--- config.mk ---
export PLATFORM = ihp-sg13g2
export DESIGN_NAME = ray_dir_gen
export DESIGN_NICKNAME = d
export VERILOG_FILES = /design/src/rtl/ray_dir_gen_pkg.sv /design/src/rtl/ray_dir_gen_int_to_fp.sv /design/src/rtl/ray_dir_gen.sv
export SDC_FILE = /design/constraint.sdc
export NUM_CORES = 1
export LEC_CHECK = 0
export ABC_AREA = 1
export BUFFER_PORTS_ARGS = -buffer_cell sg13g2_buf_2
export CAP_MARGIN = 25
export CORE_ASPECT_RATIO = 1.4
export CORE_MARGIN = 30
export CORE_UTILIZATION = 40
export CTS_BUF_LIST = sg13g2_buf_2
export DETAILED_ROUTE_END_ITERATION = 8
export GPL_ROUTABILITY_DRIVEN = 0
export SYNTH_ARGS = -nofsm -noshare
export SYNTH_HDL_FRONTEND = slang
export SYNTH_HIERARCHICAL = 1
export SYNTH_SLANG_ARGS = --single-unit
export TNS_END_PERCENT = 1
--- constraint.sdc ---
create_clock -name i_clk -period 3.65 [get_ports i_clk]
set_clock_uncertainty 0.2 [all_clocks]
set_input_delay 0.1825 -clock i_clk [delete_from_list [all_inputs] [get_ports i_clk]]
set_output_delay 0.1825 -clock i_clk [all_outputs]
set_load 0.02 [all_outputs]
--- src/rtl/ray_dir_gen_pkg.sv ---
// Shared definitions for the ray direction generator.
// 27-bit float layout: [26] sign, [25:18] exponent (bias 127), [17:0] fraction
// with hidden leading one. Zero is the all-zero word.
package ray_dir_gen_pkg;

    localparam int EXP_W   = 8;
    localparam int FRAC_W  = 18;
    localparam int FP_W    = 27;
    localparam int FP_BIAS = 127;

    localparam logic [FP_W-1:0] FP_ONE  = 27'h1FC0000;
    localparam logic [FP_W-1:0] FP_ZERO = '0;

    typedef enum logic [1:0] {
        ST_IDLE,
        ST_RUN,
        ST_DRAIN
    } state_e;

endpackage

--- src/rtl/ray_dir_gen_int_to_fp.sv ---
// int_to_fp: combinational signed-magnitude to 27-bit float encoder.
// Value encoded is (sign ? -1 : 1) * mag * 2^-SCALE_SHIFT, exact (no rounding).
// Ports:
//   sign  in  1      sign of the value
//   mag   in  MAG_W  unsigned magnitude
//   fp    out 27     encoded float; zero magnitude gives all-zero bits
module int_to_fp
    import ray_dir_gen_pkg::*;
#(
    parameter int MAG_W       = 12,
    parameter int SCALE_SHIFT = 9
) (
    input  logic             sign,
    input  logic [MAG_W-1:0] mag,
    output logic [FP_W-1:0]  fp
);

    int                msb;
    logic [EXP_W-1:0]  expo;
    logic [FRAC_W-1:0] frac;

    always_comb begin
        // Leading-one detect: last set bit seen while scanning upward wins.
        msb = 0;
        for (int i = 0; i < MAG_W; i++) begin
            if (mag[i]) msb = i;
        end
        expo = EXP_W'(FP_BIAS + msb - SCALE_SHIFT);
        // Shifting right by msb lands the leading one just above the fraction
        // field; truncation to FRAC_W then drops the hidden bit.
        frac = FRAC_W'({mag, {FRAC_W{1'b0}}} >> msb);
        fp   = (mag == '0) ? FP_ZERO : {sign, expo, frac};
    end

endmodule

--- src/rtl/ray_dir_gen.sv ---
// ray_dir_gen: frame-scan ray source. Walks every pixel of an H_RES x V_RES
// frame in raster order and emits an unnormalised camera-space direction
// (x, y, 1.0) as 27-bit floats plus the pixel tag on a valid/ready stream.
// Ports:
//   i_clk, i_reset          clock, asynchronous active-high reset
//   i_start                 begin a frame when idle (ignored otherwise)
//   i_ready                 downstream accepts the current beat
//   o_valid                 beat valid
//   o_dir_x/o_dir_y/o_dir_z direction components (z fixed at 1.0)
//   o_pix_x/o_pix_y         pixel coordinates of the beat
//   o_sof/o_eof             first / last pixel of the frame
//   o_busy                  frame in progress, including drain
module ray_dir_gen
    import ray_dir_gen_pkg::*;
#(
    parameter int H_RES       = 640,
    parameter int V_RES       = 480,
    parameter int COORD_W     = 11,
    parameter int SCALE_SHIFT = 9
) (
    input  logic               i_clk,
    input  logic               i_reset,
    input  logic               i_start,
    input  logic               i_ready,
    output logic               o_valid,
    output logic [FP_W-1:0]    o_dir_x,
    output logic [FP_W-1:0]    o_dir_y,
    output logic [FP_W-1:0]    o_dir_z,
    output logic [COORD_W-1:0] o_pix_x,
    output logic [COORD_W-1:0] o_pix_y,
    output logic               o_sof,
    output logic               o_eof,
    output logic               o_busy
);

    localparam int STAGES = 2;
    localparam int MAG_W  = COORD_W + 1;

    localparam logic signed [COORD_W:0] HALF_H = (COORD_W+1)'(H_RES / 2);
    localparam logic signed [COORD_W:0] HALF_V = (COORD_W+1)'(V_RES / 2);

    typedef struct packed {
        logic               sx;
        logic [MAG_W-1:0]   mx;
        logic               sy;
        logic [MAG_W-1:0]   my;
        logic [COORD_W-1:0] px;
        logic [COORD_W-1:0] py;
        logic               sof;
        logic               eof;
    } s1_t;

    state_e               state;
    logic [COORD_W-1:0]   cnt_x, cnt_y;
    logic [STAGES:1]      vld_q;
    logic [STAGES:0]      vld_pipe;
    logic                 advance, issue, last_pix;
    logic signed [COORD_W:0] dx, dy;
    s1_t                  s1_d, s1_q;
    logic [FP_W-1:0]      fp_x, fp_y;

    // The whole pipe moves together; only a held output beat stalls it.
    assign advance  = !(vld_q[STAGES] && !i_ready);
    assign issue    = (state == ST_RUN) && advance;
    assign vld_pipe = {vld_q, issue};
    assign last_pix = (cnt_x == COORD_W'(H_RES - 1)) && (cnt_y == COORD_W'(V_RES - 1));

    assign o_valid = vld_q[STAGES];
    assign o_dir_z = FP_ONE;
    assign o_busy  = (state != ST_IDLE);

    // S1 input: centred offsets, y flipped so up is positive.
    always_comb begin
        dx       = $signed({1'b0, cnt_x}) - HALF_H;
        dy       = HALF_V - $signed({1'b0, cnt_y});
        s1_d     = '0;
        s1_d.sx  = dx[COORD_W];
        s1_d.mx  = dx[COORD_W] ? $unsigned(-dx) : $unsigned(dx);
        s1_d.sy  = dy[COORD_W];
        s1_d.my  = dy[COORD_W] ? $unsigned(-dy) : $unsigned(dy);
        s1_d.px  = cnt_x;
        s1_d.py  = cnt_y;
        s1_d.sof = (cnt_x == '0) && (cnt_y == '0);
        s1_d.eof = last_pix;
    end

    // Frame FSM and raster counters.
    always_ff @(posedge i_clk or posedge i_reset) begin
        if (i_reset) begin
            state <= ST_IDLE;
            cnt_x <= '0;
            cnt_y <= '0;
        end else begin
            case (state)
                ST_IDLE: begin
                    if (i_start) begin
                        state <= ST_RUN;
                        cnt_x <= '0;
                        cnt_y <= '0;
                    end
                end
                ST_RUN: begin
                    if (issue) begin
                        if (last_pix) state <= ST_DRAIN;
                        if (cnt_x == COORD_W'(H_RES - 1)) begin
                            cnt_x <= '0;
                            cnt_y <= (cnt_y == COORD_W'(V_RES - 1)) ? '0 : cnt_y + 1'b1;
                        end else begin
                            cnt_x <= cnt_x + 1'b1;
                        end
                    end
                end
                ST_DRAIN: begin
                    if (o_valid && i_ready && o_eof) state <= ST_IDLE;
                end
                default: state <= ST_IDLE;
            endcase
        end
    end

    int_to_fp #(.MAG_W(MAG_W), .SCALE_SHIFT(SCALE_SHIFT)) u_fp_x (
        .sign (s1_q.sx),
        .mag  (s1_q.mx),
        .fp   (fp_x)
    );

    int_to_fp #(.MAG_W(MAG_W), .SCALE_SHIFT(SCALE_SHIFT)) u_fp_y (
        .sign (s1_q.sy),
        .mag  (s1_q.my),
        .fp   (fp_y)
    );

    // S1 register and S2 output register. Payload loads freely when the pipe
    // advances; vld_q alone says whether a stage holds a real pixel.
    always_ff @(posedge i_clk or posedge i_reset) begin
        if (i_reset) begin
            vld_q   <= '0;
            s1_q    <= '0;
            o_dir_x <= '0;
            o_dir_y <= '0;
            o_pix_x <= '0;
            o_pix_y <= '0;
            o_sof   <= 1'b0;
            o_eof   <= 1'b0;
        end else if (advance) begin
            vld_q   <= vld_pipe[STAGES-1:0];
            s1_q    <= s1_d;
            o_dir_x <= fp_x;
            o_dir_y <= fp_y;
            o_pix_x <= s1_q.px;
            o_pix_y <= s1_q.py;
            o_sof   <= s1_q.sof;
            o_eof   <= s1_q.eof;
        end
    end

endmodule

==> results of run 1 <==
==> power groups by stage <==
stage	logic, uW	registers [uW]	clock network (uW)
after floorplan	523	2840	0
after global placement	852	2760	0
after detailed placement	858	2760	0
after CTS	865	2730	678
after global routing	950	2750	752
final	847	2720	663
==> sequential cells by signal, indices dropped and copies added (netlist names), 2 cells and up <==
signal	count
vld_q	2
s1_q	46
o_dir_x	27
state	2
cnt_x	11
o_dir_y	27
o_pix_y	11
cnt_y	11
o_pix_x	11
==> area by class of cell <==
| cell class | instances | area (um2) | area share (%) |
|---|---|---|---|
| timing repair buffer | 151 | 1283 | 8.206 |
| inverter | 84 | 522.5 | 3.343 |
| sequential | 150 | 7348 | 47.01 |
| clock inverter | 10 | 54.43 | 0.3482 |
| clock buffer | 49 | 444.5 | 2.844 |
| multi-input combinational | 562 | 5639 | 36.07 |
| tie | 47 | 341.1 | 2.182 |
==> tightest hold or removal path: stages, from the launching register on <==
cell and delay [ns]:
sg13g2_dfrbpq_1 0.18, sg13g2_nand2_1 0.04, sg13g2_o21ai_1 0.04
==> worst paths after layout <==
path | endpoint | slack (ns)
setup / recovery | o_dir_y[22]$_DFFE_PP0N_ | 1.82
hold / removal | o_pix_y[10]$_DFFE_PP0N_ | 0.09
setup reg to reg | o_dir_y[22]$_DFFE_PP0N_ | 1.82
hold reg to reg | o_pix_y[10]$_DFFE_PP0N_ | 0.09
max in group asynchronous | s1_q[18]$_DFFE_PP0N_ | 1.95
min in group asynchronous | s1_q[1]$_DFFE_PP0N_ | 0.29
==> Yosys cell counts, drive strengths merged <==
cell type / count
a22oi: 4
tielo: 3
dfrbpq: 150
nor4: 3
a21o: 5
mux2: 74
o21ai: 59
nor2b: 12
inv: 84
tiehi: 1
and3: 4
nand2b: 11
nor3: 19
and2: 2
nand3b: 3
nand4: 7
nand3: 69
nand2: 172
a21oi: 39
xnor2: 9
buf: 78
nor2: 70
==> kinds of logic after synthesis <==
family | after synthesis | share of synthesized area (%)
AO/OA/AOI/OAI | 107 | 7.162
multiplexers | 74 | 9.398
buffers and inverters | 162 | 8.890
XOR/XNOR | 9 | 0.9144
other | 4 | 0.2032
AND/OR/NAND/NOR | 372 | 22.00
flip-flops | 150 | 51.44
==> timing repair <==
action                                  CTS  global route
hold endpoints to repair                 16             0
endpoints found under the setup margin    0             0
hold buffers                              4             0
==> layer usage <==
| metal | track usage, % | wire length [um] |
|---|---|---|
| Metal2 | 12.71 | 12700 |
| Metal3 | 8.855 | 11540 |
| Metal4 | 0.06268 | 595 |
| Metal5 | 0 | 33 |
==> metrics by stage <==
step | instances | hold WS [ns]
finish | 1053 | 0.09429
global route | 1053 | 0.1130
CTS | 1053 | 0.09982
detailed placement | 990 | 0.08249
global placement | 990 | 0.08109
floorplan | 921 | 0.06306
==> impl_results.html, run 1 <==
<table>
<tr><th>Metric</th><th>Value</th></tr>
<tr><th colspan="2">Clocking</th></tr>
<tr><td>Num CTS Buffers</td><td>49</td></tr>
<tr><td>Gates resized, CTS repair</td><td>0</td></tr>
<tr><td>H-tree Lvls</td><td>5</td></tr>
<tr><td>Sink count of the clock tree</td><td>150</td></tr>
<tr><td>Clock transition time at the flip-flop clock pins of the worst setup and hold paths</td><td>0.06 ns</td></tr>
<tr><td>CTS tree</td><td>built</td></tr>
<tr><td>Insertion delay of the later-clocked pin in the worst-skew pair</td><td>0.43 ns</td></tr>
<tr><td>Post-CTS setup buffers</td><td>0</td></tr>
<tr><td>Number of buffers on the longest clock path</td><td>3</td></tr>
<tr><td>Root buf cell</td><td>sg13g2_buf_2</td></tr>
<tr><th colspan="2">Logic synthesis</th></tr>
<tr><td>Register area share after synthesis</td><td>51.44%</td></tr>
<tr><td>Number of warnings reported in the yosys synthesis log</td><td>5</td></tr>
<tr><td>Unique cell type count in the Yosys netlist</td><td>34</td></tr>
<tr><td>Largest area contributor in the netlist</td><td>sg13g2_dfrbpq_1</td></tr>
<tr><td>Top cell type's share of synthesized area</td><td>51.44%</td></tr>
<tr><td>Cell Area, Synth</td><td>14290 um2</td></tr>
<tr><td>Top post-synthesis cells by area</td><td>sg13g2_dfrbpq_1, sg13g2_mux2_1, sg13g2_nand2_1, sg13g2_nand3_1, sg13g2_o21ai_1</td></tr>
<tr><td>Post-Syn Instances</td><td>878</td></tr>
<tr><td>Total of flip-flops plus latches after synthesis</td><td>150</td></tr>
<tr><td>Avg Inst Size Synth</td><td>16.27 um2</td></tr>
<tr><th colspan="2">Run status</th></tr>
<tr><td>Violations in the final reports</td><td>max-fanout violations</td></tr>
<tr><td>Result of the run</td><td>finished with violations</td></tr>
<tr><th colspan="2">Placement</th></tr>
<tr><td>Dpl cell area</td><td>between 15000 and 20000 um2</td></tr>
<tr><td>Count of buffers inserted at the top-level ports</td><td>83</td></tr>
<tr><td>Detailed Place HPWL</td><td>19460 um</td></tr>
<tr><td>Worst slack, placed</td><td>between 1.5 and 2 ns</td></tr>
<tr><th colspan="2">Setup path</th></tr>
<tr><td>Startpoint class of the critical path</td><td>register</td></tr>
<tr><td>Required time at the worst-slack endpoint</td><td>3.76 ns</td></tr>
<tr><td>Startpoint-to-endpoint class of the critical path</td><td>reg2reg</td></tr>
<tr><td>List of cells traversed by the critical path</td><td>inv_1 -&gt; nor2_1 -&gt; buf_1 -&gt; buf_1 -&gt; buf_1 -&gt; buf_1 -&gt; buf_1 -&gt; mux2_1</td></tr>
<tr><td>Slowest cell on the critical path</td><td>sg13g2_buf_1</td></tr>
<tr><td>Max FO, Critical Path</td><td>8</td></tr>
<tr><td>Crit path capture type</td><td>register</td></tr>
<tr><td>Worst Reg2Reg Path Length in Cells</td><td>8</td></tr>
<tr><td>R2r startpoint</td><td>vld_q[2]$_DFFE_PP0N_</td></tr>
<tr><td>Crit path buffers/inverters</td><td>6</td></tr>
<tr><td>Critical Path Most Common Cell</td><td>sg13g2_buf_1</td></tr>
<tr><td>Worst path top cell family by delay</td><td>buffers and inverters</td></tr>
<tr><td>Largest incremental delay on the critical path</td><td>0.24 ns</td></tr>
<tr><td>Data arrival time of the critical path</td><td>1.93 ns</td></tr>
<tr><td>Crit path depth</td><td>8</td></tr>
<tr><td>First element of the critical path</td><td>vld_q[2]$_DFFE_PP0N_</td></tr>
<tr><th colspan="2">Global route</th></tr>
<tr><td>Antenna violations before repair</td><td>0</td></tr>
<tr><td>Vias in the first global route</td><td>6171</td></tr>
<tr><td>Total global-route track usage</td><td>5.320%</td></tr>
<tr><td>Pin count of the biggest net entering global routing</td><td>17</td></tr>
<tr><td>Global-route wire length before repair</td><td>39050 um</td></tr>
<tr><td>Total congestion overflow after global routing</td><td>0</td></tr>
<tr><th colspan="2">Power and ir drop</th></tr>
<tr><td>Clock network power share</td><td>between 10% and 20%</td></tr>
<tr><td>Final Power</td><td>between 4000 and 5000 uW</td></tr>
<tr><td>Leakage</td><td>1.307 uW</td></tr>
<tr><td>Internal power consumption</td><td>around 3200 uW</td></tr>
<tr><td>Portion of total power attributed to sequential cells</td><td>approximately 64%</td></tr>
<tr><td>Switching share of total power</td><td>24.05%</td></tr>
<tr><td>Worst-case vdd ir drop</td><td>around 8.9 mV</td></tr>
<tr><td>Power density cells</td><td>about 270 nW/um2</td></tr>
<tr><td>Net switching component of the power</td><td>a little over 1000 uW</td></tr>
<tr><td>Combinational group share of total power</td><td>approximately 20%</td></tr>
<tr><th colspan="2">STA</th></tr>
<tr><td>Setup repair after global routing missed its margin</td><td>no</td></tr>
<tr><td>Max-fanout violation count</td><td>1</td></tr>
<tr><td>Worst-margin pin slew</td><td>0.4717 ns</td></tr>
<tr><td>Final period util</td><td>50.05%</td></tr>
<tr><td>Final total negative setup slack</td><td>0 ns</td></tr>
<tr><td>Achievable clock frequency</td><td>547.4 MHz</td></tr>
<tr><td>Rel. slew slack</td><td>81.19%</td></tr>
<tr><td>Final critical path time including I/O delays and setup</td><td>1.827 ns</td></tr>
<tr><td>Final setup fails</td><td>0</td></tr>
<tr><td>Final worst-path setup slack</td><td>~1.8 ns</td></tr>
<tr><td>Max Transition Viols Final</td><td>0</td></tr>
<tr><td>Number of hold violations in the final report</td><td>0</td></tr>
<tr><th colspan="2">Finish</th></tr>
<tr><td>Count of filler cells inserted in the layout</td><td>between 2000 and 2500</td></tr>
<tr><td>Finished layout cell area</td><td>15630 um2</td></tr>
<tr><td>Most common cell after layout, fill and taps aside</td><td>sg13g2_dfrbpq_1</td></tr>
<tr><td>Fin util</td><td>between 40% and 50%</td></tr>
<tr><td>Synth-to-layout area growth</td><td>9.424%</td></tr>
<tr><td>Number of nets in the layout</td><td>1049</td></tr>
<tr><td>Antenna fix cells</td><td>0</td></tr>
<tr><td>Highest-count cells in the layout ignoring fill and taps</td><td>sg13g2_dfrbpq_1, sg13g2_nand2_1, sg13g2_buf_2, sg13g2_inv_1, sg13g2_mux2_1</td></tr>
<tr><td>Share of layout cells above drive strength 1</td><td>18.71%</td></tr>
<tr><th colspan="2">Drt</th></tr>
<tr><td>Detailed-route vias per instance</td><td>5.765</td></tr>
<tr><td>Total wire length after detailed routing</td><td>roughly 25000 um</td></tr>
<tr><td>Number of nets with antenna violations after routing</td><td>0</td></tr>
<tr><td>Number of DRC markers after the initial detailed-route iteration</td><td>316</td></tr>
<tr><td>Drt wl/cell</td><td>23.62 um</td></tr>
<tr><td># DRC</td><td>0</td></tr>
<tr><td>TritonRoute pass-1 iters</td><td>4</td></tr>
<tr><td>Total via count in the routed design</td><td>between 6000 and 7000</td></tr>
<tr><th colspan="2">Worst hold path</th></tr>
<tr><td>Beginning of the worst hold path</td><td>o_pix_y[10]$_DFFE_PP0N_</td></tr>
<tr><td>HP Class</td><td>reg2reg</td></tr>
<tr><td>Hold Path Stages</td><td>2</td></tr>
<tr><th colspan="2">Flow run</th></tr>
<tr><td>Max-capacitance violation count</td><td>0</td></tr>
<tr><th colspan="2">Floorplan</th></tr>
<tr><td>Height of the die</td><td>283.6 um</td></tr>
<tr><td>Area enclosed by the die boundary</td><td>around 62000 um2</td></tr>
<tr><td>Core area</td><td>35540 um2</td></tr>
<tr><td>Initial standard-cell utilization of the core</td><td>40.20%</td></tr>
<tr><td>Number of top-level design ports</td><td>around 110</td></tr>
<tr><td>DIE WIDTH</td><td>219.7 um</td></tr>
<tr><td>Number of placement rows</td><td>about 60</td></tr>
<tr><td>Tap Count</td><td>0</td></tr>
</table>
Power figures use the tool's default switching activity.
==> inputs of run 2 (changes only) <==
- clock period: 3.65 -> 1.75 ns (I/O delays scaled with it)
==> run 2 against run 1 <==
  * The run still ends with max-fanout violations unresolved
  * Power increased by 110%
  * Critical path depth increased by 1
  * Critical endpoint is now state[1]$_DFFE_PP0P_
  * Via count increased by 0.59%
  * Wire length increased by 5.3%
  * Highest routed layer is now Metal4
  * Combinational power increased by 110%
  * Largest cell class unchanged
==> impl_results.html, run 2 (synthesis results as in run 1) <==
<table>
<tr><th>Metric</th><th>Value</th></tr>
<tr><th colspan="2">Run status</th></tr>
<tr><td>Result of the run</td><td>finished with violations (unchanged)</td></tr>
<tr><td>Violations in the final reports</td><td>max-fanout violations (unchanged)</td></tr>
<tr><th colspan="2">Power and ir drop</th></tr>
<tr><td>Net switching component of the power</td><td>2162 uW (was 1018 uW)</td></tr>
<tr><td>Clock network power share</td><td>15.7% (about the same)</td></tr>
<tr><td>Switching share of total power</td><td>24.33% (was 24.05%)</td></tr>
<tr><td>Portion of total power attributed to sequential cells</td><td>63.9% (was 64.3%)</td></tr>
<tr><td>Final Power</td><td>8885 uW (was 4232 uW)</td></tr>
<tr><td>Combinational group share of total power</td><td>20.3% (was 20.0%)</td></tr>
<tr><td>Power density cells</td><td>562.3 nW/um2 (was 270.7 nW/um2)</td></tr>
<tr><td>Worst-case vdd ir drop</td><td>12.08 mV (was 8.949 mV)</td></tr>
<tr><td>Internal power consumption</td><td>6722 uW (was 3213 uW)</td></tr>
<tr><td>Leakage</td><td>1.303 uW (was 1.307 uW)</td></tr>
<tr><th colspan="2">Setup path</th></tr>
<tr><td>Crit path capture type</td><td>register (unchanged)</td></tr>
<tr><td>Critical Path Most Common Cell</td><td>sg13g2_nand2_2 (was sg13g2_buf_1)</td></tr>
<tr><td>Crit path buffers/inverters</td><td>3 (was 6)</td></tr>
<tr><td>Worst-case register-to-register setup slack</td><td>0.09 ns (was 1.82 ns)</td></tr>
<tr><td>Worst path top cell family by delay</td><td>simple AND/OR/NAND/NOR gates (was buffers and inverters)</td></tr>
<tr><td>Slowest cell on the critical path</td><td>sg13g2_dlygate4sd3_1 (was sg13g2_buf_1)</td></tr>
<tr><td>Largest incremental delay on the critical path</td><td>0.36 ns (was 0.24 ns)</td></tr>
<tr><td>Required time at the worst-slack endpoint</td><td>1.86 ns (was 3.76 ns)</td></tr>
<tr><td>Data arrival time of the critical path</td><td>1.78 ns (was 1.93 ns)</td></tr>
<tr><td>Startpoint-to-endpoint class of the critical path</td><td>reg2reg (unchanged)</td></tr>
<tr><td>Max FO, Critical Path</td><td>6 (was 8)</td></tr>
<tr><td>List of cells traversed by the critical path</td><td>inv_1 -&gt; nor2_2 -&gt; nand2_2 -&gt; inv_4 -&gt; nand3_1 -&gt; nand2_2 -&gt; nand4_1 -&gt; nand2_1 -&gt; dlygate4sd3_1 (was inv_1 -&gt; nor2_1 -&gt; buf_1 -&gt; buf_1 -&gt; buf_1 -&gt; buf_1 -&gt; buf_1 -&gt; mux2_1)</td></tr>
<tr><td>Startpoint class of the critical path</td><td>register (unchanged)</td></tr>
<tr><th colspan="2">STA</th></tr>
<tr><td>Final critical path time including I/O delays and setup</td><td>1.664 ns (was 1.827 ns)</td></tr>
<tr><td>Max Transition Viols Final</td><td>0 (unchanged)</td></tr>
<tr><td>Achievable clock frequency</td><td>600.9 MHz (was 547.4 MHz)</td></tr>
<tr><td>Number of hold violations in the final report</td><td>0 (unchanged)</td></tr>
<tr><td>Setup repair after global routing missed its margin</td><td>no (unchanged)</td></tr>
<tr><td>Final total negative setup slack</td><td>0 ns (unchanged)</td></tr>
<tr><td>Worst-margin pin slew</td><td>0.3054 ns (was 0.4717 ns)</td></tr>
<tr><td>Max-fanout violation count</td><td>1 (unchanged)</td></tr>
<tr><td>Final worst-path setup slack</td><td>0.08587 ns (was 1.823 ns)</td></tr>
<tr><td>Final period util</td><td>95.09% (was 50.05%)</td></tr>
<tr><td>Rel. slew slack</td><td>87.82% (was 81.19%)</td></tr>
<tr><td>Final setup fails</td><td>0 (unchanged)</td></tr>
<tr><th colspan="2">Worst hold path</th></tr>
<tr><td>HP Class</td><td>reg2reg (unchanged)</td></tr>
<tr><th colspan="2">Clocking</th></tr>
<tr><td>H-tree Lvls</td><td>5 (unchanged)</td></tr>
<tr><td>Num CTS Buffers</td><td>49 (unchanged)</td></tr>
<tr><td>Insertion delay of the later-clocked pin in the worst-skew pair</td><td>0.43 ns (about the same)</td></tr>
<tr><td>Clock transition time at the flip-flop clock pins of the worst setup and hold paths</td><td>0.06 ns (about the same)</td></tr>
<tr><td>CTS tree</td><td>built (unchanged)</td></tr>
<tr><td>Sink count of the clock tree</td><td>150 (unchanged)</td></tr>
<tr><td>Root buf cell</td><td>sg13g2_buf_2 (unchanged)</td></tr>
<tr><td>Post-CTS setup buffers</td><td>0 (unchanged)</td></tr>
<tr><td>Number of buffers on the longest clock path</td><td>3 (unchanged)</td></tr>
<tr><th colspan="2">Placement</th></tr>
<tr><td>Dpl cell area</td><td>15230 um2 (was 15070 um2)</td></tr>
<tr><td>Worst slack, placed</td><td>0.1598 ns (was 1.745 ns)</td></tr>
<tr><td>Count of buffers inserted at the top-level ports</td><td>83 (unchanged)</td></tr>
<tr><td>Detailed Place HPWL</td><td>20530 um (was 19460 um)</td></tr>
<tr><th colspan="2">Global route</th></tr>
<tr><td>Total global-route track usage</td><td>5.623% (was 5.320%)</td></tr>
<tr><td>Global-route wire length before repair</td><td>41070 um (was 39050 um)</td></tr>
<tr><td>Vias in the first global route</td><td>6360 (was 6171)</td></tr>
<tr><td>Pin count of the biggest net entering global routing</td><td>17 (unchanged)</td></tr>
<tr><td>Antenna violations before repair</td><td>0 (unchanged)</td></tr>
<tr><td>Total congestion overflow after global routing</td><td>0 (unchanged)</td></tr>
<tr><th colspan="2">Finish</th></tr>
<tr><td>Antenna fix cells</td><td>0 (unchanged)</td></tr>
<tr><td>Top register by number of flip-flops</td><td>s1_q (unchanged)</td></tr>
<tr><td>Synth-to-layout area growth</td><td>10.59% (was 9.424%)</td></tr>
<tr><td>Number of nets in the layout</td><td>1067 (was 1049)</td></tr>
<tr><td>Share of layout cells above drive strength 1</td><td>19.79% (was 18.71%)</td></tr>
<tr><td>Flip-flop count of the largest register after layout</td><td>46 (unchanged)</td></tr>
<tr><td>Largest registers</td><td>s1_q (46), o_dir_x (27), o_dir_y (27) (unchanged)</td></tr>
<tr><td>Highest-count cells in the layout ignoring fill and taps</td><td>sg13g2_nand2_1, sg13g2_dfrbpq_1, sg13g2_buf_2, sg13g2_mux2_1, sg13g2_inv_1 (was sg13g2_dfrbpq_1, sg13g2_nand2_1, sg13g2_buf_2, sg13g2_inv_1, sg13g2_mux2_1)</td></tr>
<tr><td>Finished layout cell area</td><td>15800 um2 (was 15630 um2)</td></tr>
<tr><th colspan="2">Drt</th></tr>
<tr><td>Number of nets with antenna violations after routing</td><td>0 (unchanged)</td></tr>
<tr><td>Drt wl/cell</td><td>24.45 um (was 23.62 um)</td></tr>
<tr><td>Total via count in the routed design</td><td>6107 (was 6071)</td></tr>
<tr><td>TritonRoute pass-1 iters</td><td>4 (unchanged)</td></tr>
<tr><td>Number of DRC markers after the initial detailed-route iteration</td><td>275 (was 316)</td></tr>
<tr><td># DRC</td><td>0 (unchanged)</td></tr>
<tr><td>Detailed-route vias per instance</td><td>5.702 (was 5.765)</td></tr>
<tr><td>Total wire length after detailed routing</td><td>26190 um (was 24870 um)</td></tr>
<tr><th colspan="2">Floorplan</th></tr>
<tr><td>Core area</td><td>35540 um2 (unchanged)</td></tr>
<tr><td>DIE WIDTH</td><td>219.7 um (unchanged)</td></tr>
<tr><td>Height of the die</td><td>283.6 um (unchanged)</td></tr>
<tr><td>Initial standard-cell utilization of the core</td><td>40.20% (unchanged)</td></tr>
<tr><td>Area enclosed by the die boundary</td><td>62320 um2 (unchanged)</td></tr>
<tr><td>Number of top-level design ports</td><td>111 (unchanged)</td></tr>
<tr><td>Tap Count</td><td>0 (unchanged)</td></tr>
<tr><td>Number of placement rows</td><td>59 (unchanged)</td></tr>
<tr><th colspan="2">Flow run</th></tr>
<tr><td>Max-capacitance violation count</td><td>0 (unchanged)</td></tr>
</table>
## run 2: cell types whose count changed in the layout (fill, tap and decap cells not counted)
cell / change
sg13g2_buf_2: +11
sg13g2_buf_1: +6
sg13g2_dfrbpq_1: -2
sg13g2_dfrbpq_2: +2
sg13g2_buf_4: +1
sg13g2_inv_1: -1
sg13g2_inv_4: +1
## run 2: layout make-up
cell class / count / area (um2)
fill: 2166 / 19740
sequential: 150 / 7352
multi-input combinational: 562 / 5639
timing repair buffer: 169 / 1441
inverter: 84 / 528.0
clock buffer: 49 / 444.5
tie: 47 / 341.1
clock inverter: 10 / 54.43
## run 2: worst paths after layout
check                                       start                       to  cells past startpoint
hold reg to reg            o_pix_x[0]$_DFFE_PP0N_   o_pix_x[0]$_DFFE_PP0N_                      2
setup reg to reg             cnt_y[2]$_DFFE_PP0P_     state[1]$_DFFE_PP0P_                      9
min in group asynchronous                 i_reset   o_dir_x[7]$_DFFE_PP0N_                      4
hold / removal             o_pix_x[0]$_DFFE_PP0N_   o_pix_x[0]$_DFFE_PP0N_                      2
max in group asynchronous                 i_reset  o_dir_y[26]$_DFFE_PP0N_                      5
setup / recovery             cnt_y[2]$_DFFE_PP0P_     state[1]$_DFFE_PP0P_                      9
## run 2: worst reg2reg max path, stage delays in order, from the launching register on
cell and delay (ns):
sg13g2_dfrbpq_1 0.22, sg13g2_inv_1 0.11, sg13g2_nor2_2 0.10, sg13g2_nand2_2 0.12, sg13g2_inv_4 0.06, sg13g2_nand3_1 0.12, sg13g2_nand2_2 0.11, sg13g2_nand4_1 0.10
sg13g2_nand2_1 0.05, sg13g2_dlygate4sd3_1 0.36
## run 2: power groups by stage
stage | Clock (uW) | Sequential [uW] | Combinational (uW)
CTS | 1440 | 5690 | 1840
finish | 1400 | 5680 | 1810
detailed placement | 0 | 5760 | 1830
global route | 1600 | 5740 | 2020
global placement | 0 | 5750 | 1820
floorplan | 0 | 5900 | 1090
## run 2: metrics by stage
step	utilization, %	instances	hold WS (ns)
global route	44.46	1071	0.08569
floorplan	-	921	0.06306
CTS	44.43	1071	0.09896
finish	44.46	1071	0.09456
global placement	42.84	1008	0.07252
detailed placement	42.84	1008	0.08240
## run 2: layer usage
layer | routed length (um) | global-route usage, % | vias up
Metal1 | - | - | 3282
Metal2 | 13430 | 13.70 | 2718
Metal3 | 11990 | 9.190 | 107
Metal4 | 767 | 0.01393 | 0
Metal5 | 0 | 0 | -
## run 2: repair_timing
action | in CTS | in global routing
resized for setup | 0 | 3
hold buffers | 4 | 0
setup endpoints to repair | 0 | 4
endpoints found under the hold margin | 63 | 0
==> inputs of run 3 (changes only) <==
- CORE_ASPECT_RATIO: 1.4 -> 0.9
==> run 3 against run 2 <==
  * The flow still finishes with violations (max-fanout violations)
  * Die area down 0.47%
  * Register-to-register slack improved by 0.02 ns
  * Setup slack better by 0.024 ns
  * Critical path type unchanged
  * Critical endpoint is now state[0]$_DFFE_PP0P_
  * Clock power about the same
  * Sequential share of layout area fell by 0.053 points
  * Non-clock buffer count grew 1
  * Global-route usage increased by 0.058 points
  * Maximum frequency rose by 1.5%
  * Count of clock-buffer cells in the layout did not move
  * Combinational power about the same
==> impl_results.html, run 3 (synthesis results as in run 1) <==
<table>
<tr><th>Metric</th><th>Value</th></tr>
<tr><th colspan="2">Power and ir drop</th></tr>
<tr><td>Worst-case vdd ir drop</td><td>46.46 mV (was 12.08 mV)</td></tr>
<tr><td>Portion of total power attributed to sequential cells</td><td>63.7% (was 63.9%)</td></tr>
<tr><td>Internal power consumption</td><td>6719 uW (was 6722 uW)</td></tr>
<tr><td>Clock network power share</td><td>15.9% (was 15.7%)</td></tr>
<tr><td>Power density cells</td><td>563.9 nW/um2 (was 562.3 nW/um2)</td></tr>
<tr><td>Net switching component of the power</td><td>2200 uW (was 2162 uW)</td></tr>
<tr><td>Combinational group share of total power</td><td>20.5% (was 20.3%)</td></tr>
<tr><td>Switching share of total power</td><td>24.67% (was 24.33%)</td></tr>
<tr><td>Leakage</td><td>1.279 uW (was 1.303 uW)</td></tr>
<tr><th colspan="2">Setup path</th></tr>
<tr><td>Crit path capture type</td><td>register (unchanged)</td></tr>
<tr><td>Worst-case register-to-register setup slack</td><td>0.11 ns (was 0.09 ns)</td></tr>
<tr><td>R2r startpoint</td><td>cnt_y[9]$_DFFE_PP0P_ (was cnt_y[2]$_DFFE_PP0P_)</td></tr>
<tr><td>First element of the critical path</td><td>cnt_y[9]$_DFFE_PP0P_ (was cnt_y[2]$_DFFE_PP0P_)</td></tr>
<tr><td>Largest incremental delay on the critical path</td><td>0.37 ns (was 0.36 ns)</td></tr>
<tr><td>Timing endpoint of the critical path</td><td>state[0]$_DFFE_PP0P_ (was state[1]$_DFFE_PP0P_)</td></tr>
<tr><td>Slowest cell on the critical path</td><td>sg13g2_dlygate4sd3_1 (unchanged)</td></tr>
<tr><td>Startpoint class of the critical path</td><td>register (unchanged)</td></tr>
<tr><td>Capture point of the worst reg-to-reg path</td><td>state[0]$_DFFE_PP0P_ (was state[1]$_DFFE_PP0P_)</td></tr>
<tr><td>List of cells traversed by the critical path</td><td>inv_1 -&gt; nand2_1 -&gt; nor2_1 -&gt; nand3_1 -&gt; nand2_2 -&gt; nand2_1 -&gt; nor3_1 -&gt; nor2b_1 -&gt; dlygate4sd3_1 (was inv_1 -&gt; nor2_2 -&gt; nand2_2 -&gt; inv_4 -&gt; nand3_1 -&gt; nand2_2 -&gt; nand4_1 -&gt; nand2_1 -&gt; dlygate4sd3_1)</td></tr>
<tr><td>Required time at the worst-slack endpoint</td><td>1.88 ns (was 1.86 ns)</td></tr>
<tr><td>Max FO, Critical Path</td><td>6 (unchanged)</td></tr>
<tr><td>Critical Path Most Common Cell</td><td>sg13g2_nand2_1 (was sg13g2_nand2_2)</td></tr>
<tr><td>Data arrival time of the critical path</td><td>1.77 ns (was 1.78 ns)</td></tr>
<tr><td>Worst Reg2Reg Path Length in Cells</td><td>9 (unchanged)</td></tr>
<tr><td>Startpoint-to-endpoint class of the critical path</td><td>reg2reg (unchanged)</td></tr>
<tr><th colspan="2">STA</th></tr>
<tr><td>Max Transition Viols Final</td><td>0 (unchanged)</td></tr>
<tr><td>Final total negative setup slack</td><td>0 ns (unchanged)</td></tr>
<tr><td>Achievable clock frequency</td><td>609.7 MHz (was 600.9 MHz)</td></tr>
<tr><td>Final setup fails</td><td>0 (unchanged)</td></tr>
<tr><td>Worst-margin pin slew</td><td>0.2558 ns (was 0.3054 ns)</td></tr>
<tr><td>Max-fanout violation count</td><td>1 (unchanged)</td></tr>
<tr><td>Setup repair after global routing missed its margin</td><td>no (unchanged)</td></tr>
<tr><td>Number of hold violations in the final report</td><td>0 (unchanged)</td></tr>
<tr><td>Final period util</td><td>93.72% (was 95.09%)</td></tr>
<tr><td>Rel. slew slack</td><td>89.80% (was 87.82%)</td></tr>
<tr><td>Final critical path time including I/O delays and setup</td><td>1.640 ns (was 1.664 ns)</td></tr>
<tr><th colspan="2">Drt</th></tr>
<tr><td>Drt wl/cell</td><td>24.90 um (was 24.45 um)</td></tr>
<tr><td>Number of nets with antenna violations after routing</td><td>0 (unchanged)</td></tr>
<tr><td>Number of DRC markers after the initial detailed-route iteration</td><td>210 (was 275)</td></tr>
<tr><td># DRC</td><td>0 (unchanged)</td></tr>
<tr><td>TritonRoute pass-1 iters</td><td>4 (unchanged)</td></tr>
<tr><td>Total wire length after detailed routing</td><td>26690 um (was 26190 um)</td></tr>
<tr><td>Total via count in the routed design</td><td>6137 (was 6107)</td></tr>
<tr><td>Detailed-route vias per instance</td><td>5.725 (was 5.702)</td></tr>
<tr><th colspan="2">Clocking</th></tr>
<tr><td>Num CTS Buffers</td><td>49 (unchanged)</td></tr>
<tr><td>Insertion delay of the later-clocked pin in the worst-skew pair</td><td>0.47 ns (was 0.43 ns)</td></tr>
<tr><td>Sink count of the clock tree</td><td>150 (unchanged)</td></tr>
<tr><td>Root buf cell</td><td>sg13g2_buf_2 (unchanged)</td></tr>
<tr><td>H-tree Lvls</td><td>5 (unchanged)</td></tr>
<tr><td>Clock transition time at the flip-flop clock pins of the worst setup and hold paths</td><td>0.07 ns (was 0.06 ns)</td></tr>
<tr><td>CTS tree</td><td>built (unchanged)</td></tr>
<tr><td>Number of buffers on the longest clock path</td><td>3 (unchanged)</td></tr>
<tr><th colspan="2">Finish</th></tr>
<tr><td>Fin util</td><td>44.81% (was 44.46%)</td></tr>
<tr><td>Largest registers</td><td>s1_q (46), o_dir_x (27), o_dir_y (27) (unchanged)</td></tr>
<tr><td>Most common cell after layout, fill and taps aside</td><td>sg13g2_nand2_1</td></tr>
<tr><td>Synth-to-layout area growth</td><td>10.74% (was 10.59%)</td></tr>
<tr><td>Flip-flop count of the largest register after layout</td><td>46 (unchanged)</td></tr>
<tr><td>Share of layout cells above drive strength 1</td><td>20.06% (was 19.79%)</td></tr>
<tr><td>Number of nets in the layout</td><td>1068 (was 1067)</td></tr>
<tr><td>Top register by number of flip-flops</td><td>s1_q (unchanged)</td></tr>
<tr><td>Highest-count cells in the layout ignoring fill and taps</td><td>sg13g2_nand2_1, sg13g2_dfrbpq_1, sg13g2_buf_2, sg13g2_mux2_1, sg13g2_inv_1 (unchanged)</td></tr>
<tr><td>Antenna fix cells</td><td>0 (unchanged)</td></tr>
<tr><th colspan="2">Floorplan</th></tr>
<tr><td>Tap Count</td><td>0 (unchanged)</td></tr>
<tr><td>Number of top-level design ports</td><td>111 (unchanged)</td></tr>
<tr><td>Initial standard-cell utilization of the core</td><td>40.47% (was 40.20%)</td></tr>
<tr><td>Height of the die</td><td>239.3 um (was 283.6 um)</td></tr>
<tr><td>Number of placement rows</td><td>47 (was 59)</td></tr>
<tr><td>Area enclosed by the die boundary</td><td>62030 um2 (was 62320 um2)</td></tr>
<tr><td>Core area</td><td>35300 um2 (was 35540 um2)</td></tr>
<tr><td>DIE WIDTH</td><td>259.2 um (was 219.7 um)</td></tr>
<tr><th colspan="2">Run status</th></tr>
<tr><td>Violations in the final reports</td><td>max-fanout violations (unchanged)</td></tr>
<tr><td>Result of the run</td><td>finished with violations (unchanged)</td></tr>
<tr><th colspan="2">Global route</th></tr>
<tr><td>Global-route wire length before repair</td><td>41850 um (was 41070 um)</td></tr>
<tr><td>Pin count of the biggest net entering global routing</td><td>17 (unchanged)</td></tr>
<tr><td>Total global-route track usage</td><td>5.681% (was 5.623%)</td></tr>
<tr><td>Vias in the first global route</td><td>6483 (was 6360)</td></tr>
<tr><td>Antenna violations before repair</td><td>0 (unchanged)</td></tr>
<tr><td>Total congestion overflow after global routing</td><td>0 (unchanged)</td></tr>
<tr><th colspan="2">Placement</th></tr>
<tr><td>Count of buffers inserted at the top-level ports</td><td>83 (unchanged)</td></tr>
<tr><td>Detailed Place HPWL</td><td>20940 um (was 20530 um)</td></tr>
<tr><th colspan="2">Worst hold path</th></tr>
<tr><td>Beginning of the worst hold path</td><td>s1_q[6]$_DFFE_PP0N_ (was o_pix_x[0]$_DFFE_PP0N_)</td></tr>
<tr><td>HP Class</td><td>reg2reg (unchanged)</td></tr>
<tr><th colspan="2">Flow run</th></tr>
<tr><td>Max-capacitance violation count</td><td>0 (unchanged)</td></tr>
</table>
==> run 3: changes by cell type in the layout (fill, tap and decap cells not counted) <==
cell                  previous run  this run
sg13g2_inv_1                    73        71
sg13g2_inv_2                    14        16
sg13g2_dfrbpq_1                148       147
sg13g2_dfrbpq_2                  2         3
sg13g2_dlygate4sd3_1             4         5
==> run 3: final cells by class <==
class,count,area [um2]
fill,2183,19480
sequential,150,7354
multi-input combinational,562,5639
timing repair buffer,170,1457
inverter,84,531.6
clock buffer,49,444.5
tie,47,341.1
clock inverter,10,54.43
==> run 3: power groups by stage <==
stage               clock network (uW)  logic (uW)  registers (uW)
detailed placement                   0        1840            5770
global placement                     0        1830            5750
floorplan                            0        1090            5900
finish                            1420        1830            5680
global route                      1600        2040            5750
CTS                               1440        1860            5690
==> run 3: through the flow <==
stage	total power, uW	area [um2]	instances	worst slack (ns)	hold WS, ns
6_report	8921	15820	1072	0.1099	0.09900
4_1_cts	8991	15770	1068	0.04962	0.03715
3_3_place_gp	7583	15210	1005	0.1243	0.07742
2_1_floorplan	6989	14600	921	0.3482	0.06306
5_1_grt	9382	15820	1072	0.0003781	0.09668
3_5_place_dp	7606	15210	1005	0.1188	0.08180
==> run 3: worst min path at each step <==
stage | to | slack, ns | cells after the start
floorplan | vld_q[2]$_DFFE_PP0N_ | 0.06 | 1
global placement | o_pix_y[10]$_DFFE_PP0N_ | 0.08 | 2
detailed placement | o_pix_y[10]$_DFFE_PP0N_ | 0.08 | 2
CTS | o_pix_x[10]$_DFFE_PP0N_ | 0.04 | 3
global route | state[1]$_DFFE_PP0P_ | 0.1 | 5
finish | s1_q[6]$_DFFE_PP0N_ | 0.1 | 2
==> run 3: critical path: cells and delay by family, from the launching register on <==
family                 cells  cell delay, ns
AND/OR/NAND/NOR            7            0.62
flip-flops                 1            0.22
buffers and inverters      2            0.48
==> run 3: repair_timing <==
action                                  4_1_cts  5_1_grt
gates resized for setup                       0        6
hold buffers                                  4        1
endpoints found under the hold margin        56        2
endpoints found under the setup margin        0        5
setup buffers                                 0        3
==> run 3: routing by layer <==
metal / track usage [%] / wire [um] / part of all wire (%) / vias to the layer above
Metal5: 0 / 0 / 0 / -
Metal4: 0 / 312 / 1.2 / 0
Metal3: 9.690 / 12650 / 47 / 82
Metal2: 13.41 / 13730 / 51 / 2781
Metal1: - / - / - / 3274
